File: src/rtl/abc_mul_n_pkg.sv
// Shared types for the abc_mul_n shift-add multiplier.
// Holds the 3-bit FSM state encoding and the counter width helper clog2().
package abc_mul_n_pkg;

    typedef enum logic [2:0] {
        S_IDLE    = 3'd0,
        S_REL_IN  = 3'd1,
        S_MUL     = 3'd2,
        S_FIX     = 3'd3,
        S_OUT     = 3'd4,
        S_REL_OUT = 3'd5
    } state_t;

    // Bits needed to hold 0..n-1, never less than 1.
    function automatic int clog2(input int n);
        int r;
        r = 0;
        for (int v = n - 1; v > 0; v = v >> 1) begin
            r++;
        end
        return (r < 1) ? 1 : r;
    endfunction

endpackage

File: src/rtl/abc_mul_n_if.sv
// Handshake bus of abc_mul_n: two operand producers, one result consumer.
// Ports: dav1_/dav2_/x/y/sgn/rfd3 from the environment; rfd1/rfd2/m/dav3_ from the multiplier.
interface abc_mul_n_if #(parameter int N = 8);

    logic           dav1_;
    logic           dav2_;
    logic           rfd1;
    logic           rfd2;
    logic [N-1:0]   x;
    logic [N-1:0]   y;
    logic           sgn;
    logic [2*N-1:0] m;
    logic           dav3_;
    logic           rfd3;

    modport master (
        output dav1_, dav2_, x, y, sgn, rfd3,
        input  rfd1, rfd2, m, dav3_
    );

    modport slave (
        input  dav1_, dav2_, x, y, sgn, rfd3,
        output rfd1, rfd2, m, dav3_
    );

endinterface

File: src/rtl/abc_mul_n_add.sv
// N-bit combinational adder used for one shift-add step.
// Ports: a, b operands; s sum; co carry-out.
module abc_mul_n_add #(parameter int N = 8) (
    input  logic [N-1:0] a,
    input  logic [N-1:0] b,
    output logic [N-1:0] s,
    output logic         co
);

    assign {co, s} = {1'b0, a} + {1'b0, b};

endmodule

File: src/rtl/abc_mul_n.sv
// Sequential N-bit shift-add multiplier with optional sign handling.
// Ports: clock, reset_ (async, active low), bus (slave side of abc_mul_n_if).
module abc_mul_n
    import abc_mul_n_pkg::*;
#(
    parameter int N         = 8,
    parameter bit SIGNED_EN = 1'b1
) (
    input  logic       clock,
    input  logic       reset_,
    abc_mul_n_if.slave bus
);

    localparam int CW = clog2(N);
    localparam logic [N-1:0]   ONE_N  = N'(1);
    localparam logic [2*N-1:0] ONE_2N = (2*N)'(1);
    localparam logic [CW-1:0]  ONE_C  = CW'(1);
    localparam logic [CW-1:0]  LOAD_C = CW'(N - 1);

    state_t         state;
    state_t         state_nx;
    logic [CW-1:0]  cnt;
    logic [2*N-1:0] acc;
    logic [N-1:0]   mcand;
    logic [N-1:0]   mplier;
    logic           sgn_q;
    logic           neg;
    logic [2*N-1:0] m_q;
    logic           rfd;
    logic           dav3_o;

    logic           sgn_eff;
    logic [N-1:0]   x_mag;
    logic [N-1:0]   y_mag;
    logic [N-1:0]   addend;
    logic [N-1:0]   sum;
    logic           co;

    // Magnitudes fit in N unsigned bits, including -2^(N-1).
    assign sgn_eff = SIGNED_EN && bus.sgn;
    assign x_mag   = (sgn_eff && bus.x[N-1]) ? (~bus.x + ONE_N) : bus.x;
    assign y_mag   = (sgn_eff && bus.y[N-1]) ? (~bus.y + ONE_N) : bus.y;
    assign addend  = mplier[0] ? mcand : '0;

    abc_mul_n_add #(.N(N)) u_add (
        .a  (acc[2*N-1:N]),
        .b  (addend),
        .s  (sum),
        .co (co)
    );

    always_ff @(posedge clock or negedge reset_) begin
        if (!reset_) state <= S_IDLE;
        else         state <= state_nx;
    end

    always_comb begin
        state_nx = state;
        unique case (state)
            S_IDLE:    if (!bus.dav1_ && !bus.dav2_) state_nx = S_REL_IN;
            S_REL_IN:  if (bus.dav1_ && bus.dav2_)   state_nx = S_MUL;
            S_MUL:     if (cnt == '0)                state_nx = S_FIX;
            S_FIX:                                   state_nx = S_OUT;
            S_OUT:     if (!bus.rfd3)                state_nx = S_REL_OUT;
            S_REL_OUT: if (bus.rfd3)                 state_nx = S_IDLE;
            default:                                 state_nx = S_IDLE;
        endcase
    end

    always_comb begin
        rfd    = (state == S_IDLE);
        dav3_o = (state != S_OUT);
    end

    always_ff @(posedge clock or negedge reset_) begin
        if (!reset_) begin
            cnt    <= '0;
            acc    <= '0;
            mcand  <= '0;
            mplier <= '0;
            sgn_q  <= 1'b0;
            neg    <= 1'b0;
            m_q    <= '0;
        end else begin
            case (state)
                S_IDLE: begin
                    if (!bus.dav1_ && !bus.dav2_) begin
                        mcand  <= x_mag;
                        mplier <= y_mag;
                        sgn_q  <= sgn_eff;
                        neg    <= bus.x[N-1] ^ bus.y[N-1];
                    end
                end
                S_REL_IN: begin
                    if (bus.dav1_ && bus.dav2_) begin
                        cnt <= LOAD_C;
                        acc <= '0;
                    end
                end
                S_MUL: begin
                    // Carry becomes the new MSB as the accumulator shifts right.
                    acc    <= {co, sum, acc[N-1:1]};
                    mplier <= mplier >> 1;
                    if (cnt != '0) cnt <= cnt - ONE_C;
                end
                S_FIX: begin
                    m_q <= (sgn_q && neg) ? (~acc + ONE_2N) : acc;
                end
                default: ;
            endcase
        end
    end

    assign bus.rfd1  = rfd;
    assign bus.rfd2  = rfd;
    assign bus.dav3_ = dav3_o;
    assign bus.m     = m_q;

endmodule

File: src/flat_wrapper.sv
// flat-port wrapper written by rule: the top's interface ports become plain ports
module abc_mul_n_flat import abc_mul_n_pkg::*;
#(
    parameter int N         = 8,
    parameter bit SIGNED_EN = 1'b1
)
  (clock, reset_, bus_dav1_, bus_dav2_, bus_x, bus_y, bus_sgn, bus_rfd3, bus_rfd1, bus_rfd2, bus_m, bus_dav3_);
  abc_mul_n_if #(.N(N)) bus_i ();
  input  logic clock;
  input  logic reset_;
  input wire logic [$bits(bus_i.dav1_)-1:0] bus_dav1_;
  input wire logic [$bits(bus_i.dav2_)-1:0] bus_dav2_;
  input wire logic [$bits(bus_i.x)-1:0] bus_x;
  input wire logic [$bits(bus_i.y)-1:0] bus_y;
  input wire logic [$bits(bus_i.sgn)-1:0] bus_sgn;
  input wire logic [$bits(bus_i.rfd3)-1:0] bus_rfd3;
  output wire logic [$bits(bus_i.rfd1)-1:0] bus_rfd1;
  output wire logic [$bits(bus_i.rfd2)-1:0] bus_rfd2;
  output wire logic [$bits(bus_i.m)-1:0] bus_m;
  output wire logic [$bits(bus_i.dav3_)-1:0] bus_dav3_;
  assign bus_i.dav1_ = bus_dav1_;
  assign bus_i.dav2_ = bus_dav2_;
  assign bus_i.x = bus_x;
  assign bus_i.y = bus_y;
  assign bus_i.sgn = bus_sgn;
  assign bus_i.rfd3 = bus_rfd3;
  assign bus_rfd1 = bus_i.rfd1;
  assign bus_rfd2 = bus_i.rfd2;
  assign bus_m = bus_i.m;
  assign bus_dav3_ = bus_i.dav3_;
  abc_mul_n #(.N(N), .SIGNED_EN(SIGNED_EN)) u_core (.clock(clock), .reset_(reset_), .bus(bus_i));
endmodule
File: config.mk
export PLATFORM = ihp-sg13g2
export DESIGN_NAME = abc_mul_n_flat
export DESIGN_NICKNAME = d
export VERILOG_FILES = /design/src/rtl/abc_mul_n_pkg.sv /design/src/rtl/abc_mul_n_if.sv /design/src/rtl/abc_mul_n_add.sv /design/src/rtl/abc_mul_n.sv /design/src/flat_wrapper.sv
export SDC_FILE = /design/constraint.sdc
export NUM_CORES = 1
export LEC_CHECK = 0
export BUFFER_PORTS_ARGS = -buffer_cell sg13g2_buf_2
export CAP_MARGIN = 25
export CORE_AREA = 24 24 125 128
export CTS_CLUSTER_DIAMETER = 120
export DETAILED_ROUTE_END_ITERATION = 7
export DIE_AREA = 0 0 149 152
export PLACE_DENSITY = 0.81
export SLEW_MARGIN = 15
export SYNTH_ARGS = -nofsm -noshare
export SYNTH_HDL_FRONTEND = slang
export SYNTH_SLANG_ARGS = --single-unit
File: constraint.sdc
create_clock -name clock -period 1.79 [get_ports clock]
set_clock_uncertainty 0.15 [all_clocks]
set_input_delay 0.0895 -clock clock [delete_from_list [all_inputs] [get_ports clock]]
set_output_delay 0.0895 -clock clock [all_outputs]
set_load 0.05 [all_outputs]
==> key figures, run 1 <==
Power
  – Final Power: ~4600 µW
  – Leak: between 0.2 and 0.25 µW
  – Cell area power density: a little under 700 nW/µm²
  – Peak supply drop: between 5 and 6 mV

Finish
  – Share of layout cells above drive strength 1: between 10% and 20%
  – Antenna cells: 0
  – Most frequent cells in the layout: 56 x dfrbpq_1, 55 x nand2_1, 52 x o21ai_1
  – Layout area overhead: 15.9%
  – Nets: about 500
  – Leading cell type in the layout, fill and taps excluded: dfrbpq_1

Timing
  – Max-fanout violation count: 0
  – Fin. max-slew vios: 0
  – Fmax: around 610 MHz
  – WHS: approximately 45 ps
  – Setup_tns: 0 ps
  – Slew HR: 89.7%
  – Final Setup Violations: 0
  – Tcrit/Tclk final: 92.2%
  – Final hold vios: 0
  – Final Worst Setup Slack: approximately 140 ps
  – RSZ-0062 raised after global routing: no
  – Slew at the pin with the worst max-slew slack: around 260 ps
  – Crit path time final: about 1700 ps

Worst setup path
  – Worst Path Class, Setup: flop to flop
  – Critical path endpoint category: flop
  – Cell at the slowest stage of the critical path: dfrbpq_1
  – Cell Chain, Critical Path: nor4_2 > and4_1 > nand4_1 > nand3b_1 > o21ai_1 > xor2_1 > o21ai_1
  – Most frequent CP cell: o21ai_1
  – Worst EP arrival: between 1500 and 2000 ps
  – Worst Path Required: about 1800 ps
  – Startpoint Class: flop
  – Slowest cell delay on critical path: 240 ps
  – Largest delay share family, worst path: simple AND/OR/NAND/NOR gates
  – Buf/Inv on CP: 0
  – CP Max Fanout: 6

CTS
  – CTS tree: done
  – Clk pin slew, worst setup/hold paths: ~50 ps
  – CTS root buf: buf_4
  – Num Clock Sinks: 56
  – Clock Latency Late Sink: around 230 ps
  – CTS Buf Count: 9
  – Worst-case clock buffer depth: 2
  – H-Tree Depth: 3

Floorplanning
  – Initial Util: 59.0%
  – Rows: 26
  – Core area: ~10000 µm²
  – DIE WIDTH: ~150 µm
  – I/O pin cnt: approximately 40
  – Tap cells: 0
  – Die area: about 23000 µm²
  – Chip height: around 150 µm

Synth
  – Post-Synthesis Cells: slightly below 400
  – Cell Area, Synth: a little under 6000 µm²
  – Yosys cell types: 27
  – Ys Warns: 1
  – Synthesized Nets: 411
  – Yosys reg bits: 56
  – Sequential area share after synthesis: 47.0%
  – Syn Area/Cell: approximately 15 µm²

Placement
  – PortBufs: 40
  – Worst slack, placed: between 150 and 200 ps
  – Hpwl dp: ~7900 µm
  – Routability cong.: ~0.51

Detailed routing
  – Routed Antenna Nets: 0
  – Total wire length: 10200 µm
  – Drt pass-1 iters: 4
  – Routed WL per cell: between 20 and 25 µm
  – DR DRC count: 0
  – Vias after detailed routing: about 2800
  – Via-per-instance ratio: around 6
  – DRT iter0 DRCs: around 190

Global routing
  – Number of global-route vias before repair: approximately 2800
  – Total track usage: 6.36%
  – First-pass GRT wire length: around 17000 µm
  – Largest net degree at the start of global routing: 9
  – Antenna violations before repair: 0
  – Total grt overflow: 0

Run status
  – Status: finished, final reports clean

Worst hold path
  – Worst hold path class: input port to flop

Run
  – Max Cap Viol: 0
[worst reg2reg max path, stage delays in order, from the launching register on]
cell and delay [ps]:
dfrbpq_1 240, nor4_2 240, and4_1 240, nand4_1 170
nand3b_1 160, o21ai_1 120, xor2_1 140, o21ai_1 70
[final cells by class]
type | instances | area, µm²
timing repair buffer | 93 | 929
multi-input combinational | 281 | 2810
fill | 479 | 3130
clock buffer | 9 | 131
sequential | 56 | 2740
inverter | 30 | 163
[cell usage after synthesis]
cell / n / area, µm²
or4_1: 1 / 14.5
nand2b_1: 11 / 99.8
nand3b_1: 2 / 25.4
nand4_1: 9 / 98.0
a221oi_1: 2 / 29.0
nand3_1: 13 / 118
xor2_1: 5 / 72.6
inv_1: 30 / 163
mux2_1: 5 / 90.7
xnor2_1: 32 / 464
and2_1: 9 / 81.6
nor3_1: 5 / 45.4
and4_1: 2 / 29.0
nor4_1: 3 / 32.7
a21o_1: 3 / 38.1
or2_1: 3 / 27.2
nor2_1: 28 / 203
dfrbpq_1: 56 / 2740
a21oi_1: 12 / 109
o21ai_1: 52 / 472
buf_2: 2 / 18.1
nor4_2: 1 / 21.8
buf_1: 20 / 145
a22oi_1: 20 / 217
and3_1: 3 / 38.1
nand2_1: 55 / 399
nor2b_1: 5 / 45.4
[report_power, final]
part,internal (µW),switching (µW)
registers,2280,261
clock network,186,249
logic,613,979
total,3080,1490
[layer usage]
metal   vias up  wire length (µm)  GRT usage (%)
Metal4        0               455              0
Metal5        -                 0              0
Metal3       79              4340           9.63
Metal1     1517                 -              -
Metal2     1214              5410           16.4
[per-stage QoR]
step / instances / cell area [µm²] / utilization [%]
2_1_floorplan: 389 / 5850 / -
3_3_place_gp: 441 / 6300 / 63.6
3_5_place_dp: 441 / 6300 / 63.6
5_1_grt: 469 / 6770 / 68.4
6_report: 469 / 6770 / 68.4
4_1_cts: 469 / 6740 / 68.1
[flip-flops by register name (all words and copies together), names as in the netlist]
name,count
u_core.acc,16
u_core.bus.m,16
u_core.cnt,3
u_core.mcand,8
u_core.mplier,8
u_core.neg,1
u_core.sgn_q,1
u_core.state,3
[cells by family after synthesis]
kind of cell | after synthesis | share of synthesized area, %
mux | 5 | 1.55
compound gates | 89 | 14.8
flops | 56 | 47.0
simple gates | 150 | 21.9
xor+xnor | 37 | 9.19
buf+inv | 52 | 5.59
[worst paths after layout]
path / slack [ps] / end / cells past startpoint / startpoint
worst min-delay path: 40 / u_core.mplier[0] / 4 / bus_y[0]
worst max-delay path: 140 / u_core.bus.m[15] / 7 / u_core.acc[1]
worst min register to register: 140 / u_core.bus.m[10] / 2 / u_core.bus.m[10]
max in group asynchronous: 710 / u_core.bus.m[2] / 4 / reset_
min in group asynchronous: 300 / u_core.acc[11] / 2 / reset_
worst max register to register: 140 / u_core.bus.m[15] / 7 / u_core.acc[1]
[timing repair]
action | 4_1_cts | 5_1_grt
endpoints found under the setup margin | 0 | 4
hold endpoints to repair | 19 | 0
hold buffers | 19 | 0
gates resized for setup | 0 | 4
setup buffers | 0 | 0
No activity file was read; power rests on OpenSTA's default activity.
==> inputs of run 2 (changes only) <==
==> constraint.sdc (replaced) <==
create_clock -name clock -period 1.79 [get_ports clock]
set_clock_uncertainty 0.15 [all_clocks]
set_input_delay 0.537 -clock clock [delete_from_list [all_inputs] [get_ports clock]]
set_output_delay 0.537 -clock clock [all_outputs]
set_load 0.05 [all_outputs]
==> run 2 against run 1 <==
Compared with the run above:
- via count is 1.7% lower
- wire length is 3.7% lower
- sequential cell count stayed put
- sequential power hardly changed
- hold slack better by 94 ps
- final cell count is 3.4% lower
- sequential share of layout area is 2.0 points higher
- combinational power is 3% lower
- register-to-register slack hardly changed
- first-iteration DRC count is 4.2% higher
- critical path type unchanged
- largest cell class unchanged
- largest power group unchanged
==> key figures, run 2 (synthesis gave the netlist of run 1 again) <==
Run status
  – Status: finished, final reports clean

Power
  – Leak: 0.247 µW (+4.7%)
  – Sequential Power Share: 56.4% (+0.8 points)
  – Sw frac: 32.6% (+0.050 points)
  – Peak supply drop: 8.76 mV (+59%)
  – Combinational Power Share: 34.3% (-0.6 points)
  – Cell area power density: 703 nW/µm² (+4.2%)
  – Clk network pwr share: 9.4% (about the same)
  – Final Power: 4530 µW (-0.72%)
  – Sw Pwr: 1480 µW (-0.57%)
  – Internal Power: 3050 µW (-0.80%)

Global routing
  – Largest net degree at the start of global routing: 9 (unchanged)
  – Antenna violations before repair: 0 (unchanged)
  – Number of global-route vias before repair: 2702 (-3.0%)
  – First-pass GRT wire length: 16100 µm (-5.7%)
  – Total grt overflow: 0 (unchanged)
  – Total track usage: 6.02% (-0.33 points)

Timing
  – Final hold vios: 0 (unchanged)
  – WHS: 138 ps (+93.9 ps)
  – RSZ-0062 raised after global routing: no
  – Final Setup Violations: 0 (unchanged)
  – Max-fanout violation count: 0 (unchanged)
  – Fmax: 602 MHz (-0.66%)
  – Setup_tns: 0 ps (unchanged)
  – Slew at the pin with the worst max-slew slack: 262 ps (+3.01 ps)
  – Crit path time final: 1660 ps (+10.9 ps)
  – Tcrit/Tclk final: 92.8% (+0.61 points)
  – Slew HR: 89.5% (-0.12 points)
  – Fin. max-slew vios: 0 (unchanged)

Detailed routing
  – Routed WL per cell: 21.7 µm (-0.28%)
  – Via-per-instance ratio: 6.10 (+1.8%)
  – Total wire length: 9840 µm (-3.7%)
  – DR DRC count: 0 (unchanged)
  – Wl on Metal2: 5310 µm (-1.9%)
  – Metal3 wire len: 4290 µm (-1.2%)
  – Vias after detailed routing: 2762 (-1.7%)
  – Routed Antenna Nets: 0 (unchanged)
  – Routed wl Metal4: 231 µm (-49%)
  – DRT iter0 DRCs: 199 (+4.2%)
  – Drt pass-1 iters: 4 (unchanged)

Finish
  – Final core area utilization: 65.1% (-3.2 points)
  – Non-Filler Instances: 453 (-3.4%)
  – Share of layout cells above drive strength 1: 11.9% (-0.020 points)
  – Antenna cells: 0 (unchanged)
  – Nets: 477 (-3.2%)
  – Leading cell type in the layout, fill and taps excluded: dfrbpq_1
  – Most frequent cells in the layout: 56 x dfrbpq_1, 55 x nand2_1, 52 x o21ai_1
  – Layout area overhead: 10.5%

CTS
  – Post-cts resize count: 0 (unchanged)
  – CTS tree: done
  – Post-CTS setup buffers: 0 (unchanged)
  – CTS root buf: buf_4
  – Post-CTS Hold Fix Bufs: 0 (-19)
  – CTS Buf Count: 9 (unchanged)
  – Clock Latency Late Sink: 230 ps (about the same)
  – Num Clock Sinks: 56 (unchanged)
  – H-Tree Depth: 3 (unchanged)
  – Clk pin slew, worst setup/hold paths: 50 ps (about the same)
  – Worst-case clock buffer depth: 2 (unchanged)

Placement
  – PortBufs: 40 (unchanged)
  – Hpwl dp: 7910 µm (about the same)
  – Placed cells: 444 (+0.68%)
  – Routability cong.: 0.511 (+0.22%)

Worst setup path
  – Cell at the slowest stage of the critical path: dfrbpq_1
  – Cell Chain, Critical Path: nor4_2 > and4_1 > nand4_1 > nand3b_1 > o21ai_1 > xor2_1 > o21ai_1
  – Reg2reg start: u_core.acc[1]
  – Worst EP arrival: 1610 ps (about the same)
  – CP Max Fanout: 6 (unchanged)
  – Worst Path Class, Setup: flop to flop
  – Most frequent CP cell: o21ai_1
  – Slowest cell delay on critical path: 250 ps (about the same)
  – Worst Setup SP: u_core.acc[1]
  – Critical path endpoint category: flop
  – Startpoint Class: flop
  – Worst Path Required: 1740 ps (about the same)

Floorplanning
  – Tap cells: 0 (unchanged)
  – I/O pin cnt: 41 (unchanged)
  – Rows: 26 (unchanged)
  – DIE WIDTH: 149 µm (unchanged)
  – Chip height: 152 µm (unchanged)
  – Core area: 9910 µm² (unchanged)
  – Die area: 22600 µm² (unchanged)
  – Initial Util: 59.0% (unchanged)

Worst hold path
  – Worst hold path class: flop to flop
  – Hold_sp: u_core.bus.m[1]

Run
  – Max Cap Viol: 0 (unchanged)
[run 2: cell types whose count changed in the layout (fill, tap and decap cells not counted)]
cell,before,now
buf_1,32,34
nor4_2,3,1
dlygate4sd3_1,19,0
buf_4,10,9
nand2b_2,1,0
nand2b_1,10,11
buf_2,41,43
nor4_1,1,3
[run 2: layer usage]
layer | part of all wire, % | track usage, % | vias to the layer above
Metal2 | 54 | 15.2 | 1207
Metal4 | 2.3 | 0.0790 | 0
Metal5 | 0 | 0 | -
Metal3 | 44 | 9.38 | 65
Metal1 | - | - | 1490
[run 2: area by class of cell]
cell class	instances	area, µm²
Clock buffer	9	131
Fill cell	511	3450
Inverter	30	163
Multi-Input combinational cell	281	2780
Sequential cell	56	2740
Timing Repair Buffer	77	637
[run 2: worst max-delay path: cells and delay by family, from the launching register on]
kind,cells,cell delay [ps]
compound gates,2,210
xor+xnor,1,150
flops,1,250
simple gates,4,790
[run 2: power groups by stage]
stage / logic, µW / clock network (µW) / registers, µW
after floorplan: 1070 / 0 / 2630
after global routing: 1730 / 484 / 2610
after detailed placement: 1550 / 0 / 2580
after global placement: 1500 / 0 / 2570
after CTS: 1560 / 441 / 2560
final: 1550 / 425 / 2560
[run 2: worst paths after layout]
| check | end | slack, ps | cells past startpoint |
|---|---|---|---|
| hold reg to reg | u_core.bus.m[1] | 140 | 2 |
| setup reg to reg | u_core.bus.m[15] | 130 | 7 |
| min in group asynchronous | u_core.acc[11] | 390 | 1 |
| hold / removal | u_core.bus.m[1] | 140 | 2 |
| setup / recovery | u_core.bus.m[15] | 130 | 7 |
| max in group asynchronous | u_core.bus.m[0] | 640 | 3 |
[run 2: metrics by stage]
step | worst slack (ps) | instance area (µm²)
floorplan | 201 | 5850
global placement | 211 | 6320
detailed placement | 168 | 6320
CTS | 128 | 6450
global route | 20.0 | 6450
finish | 129 | 6450
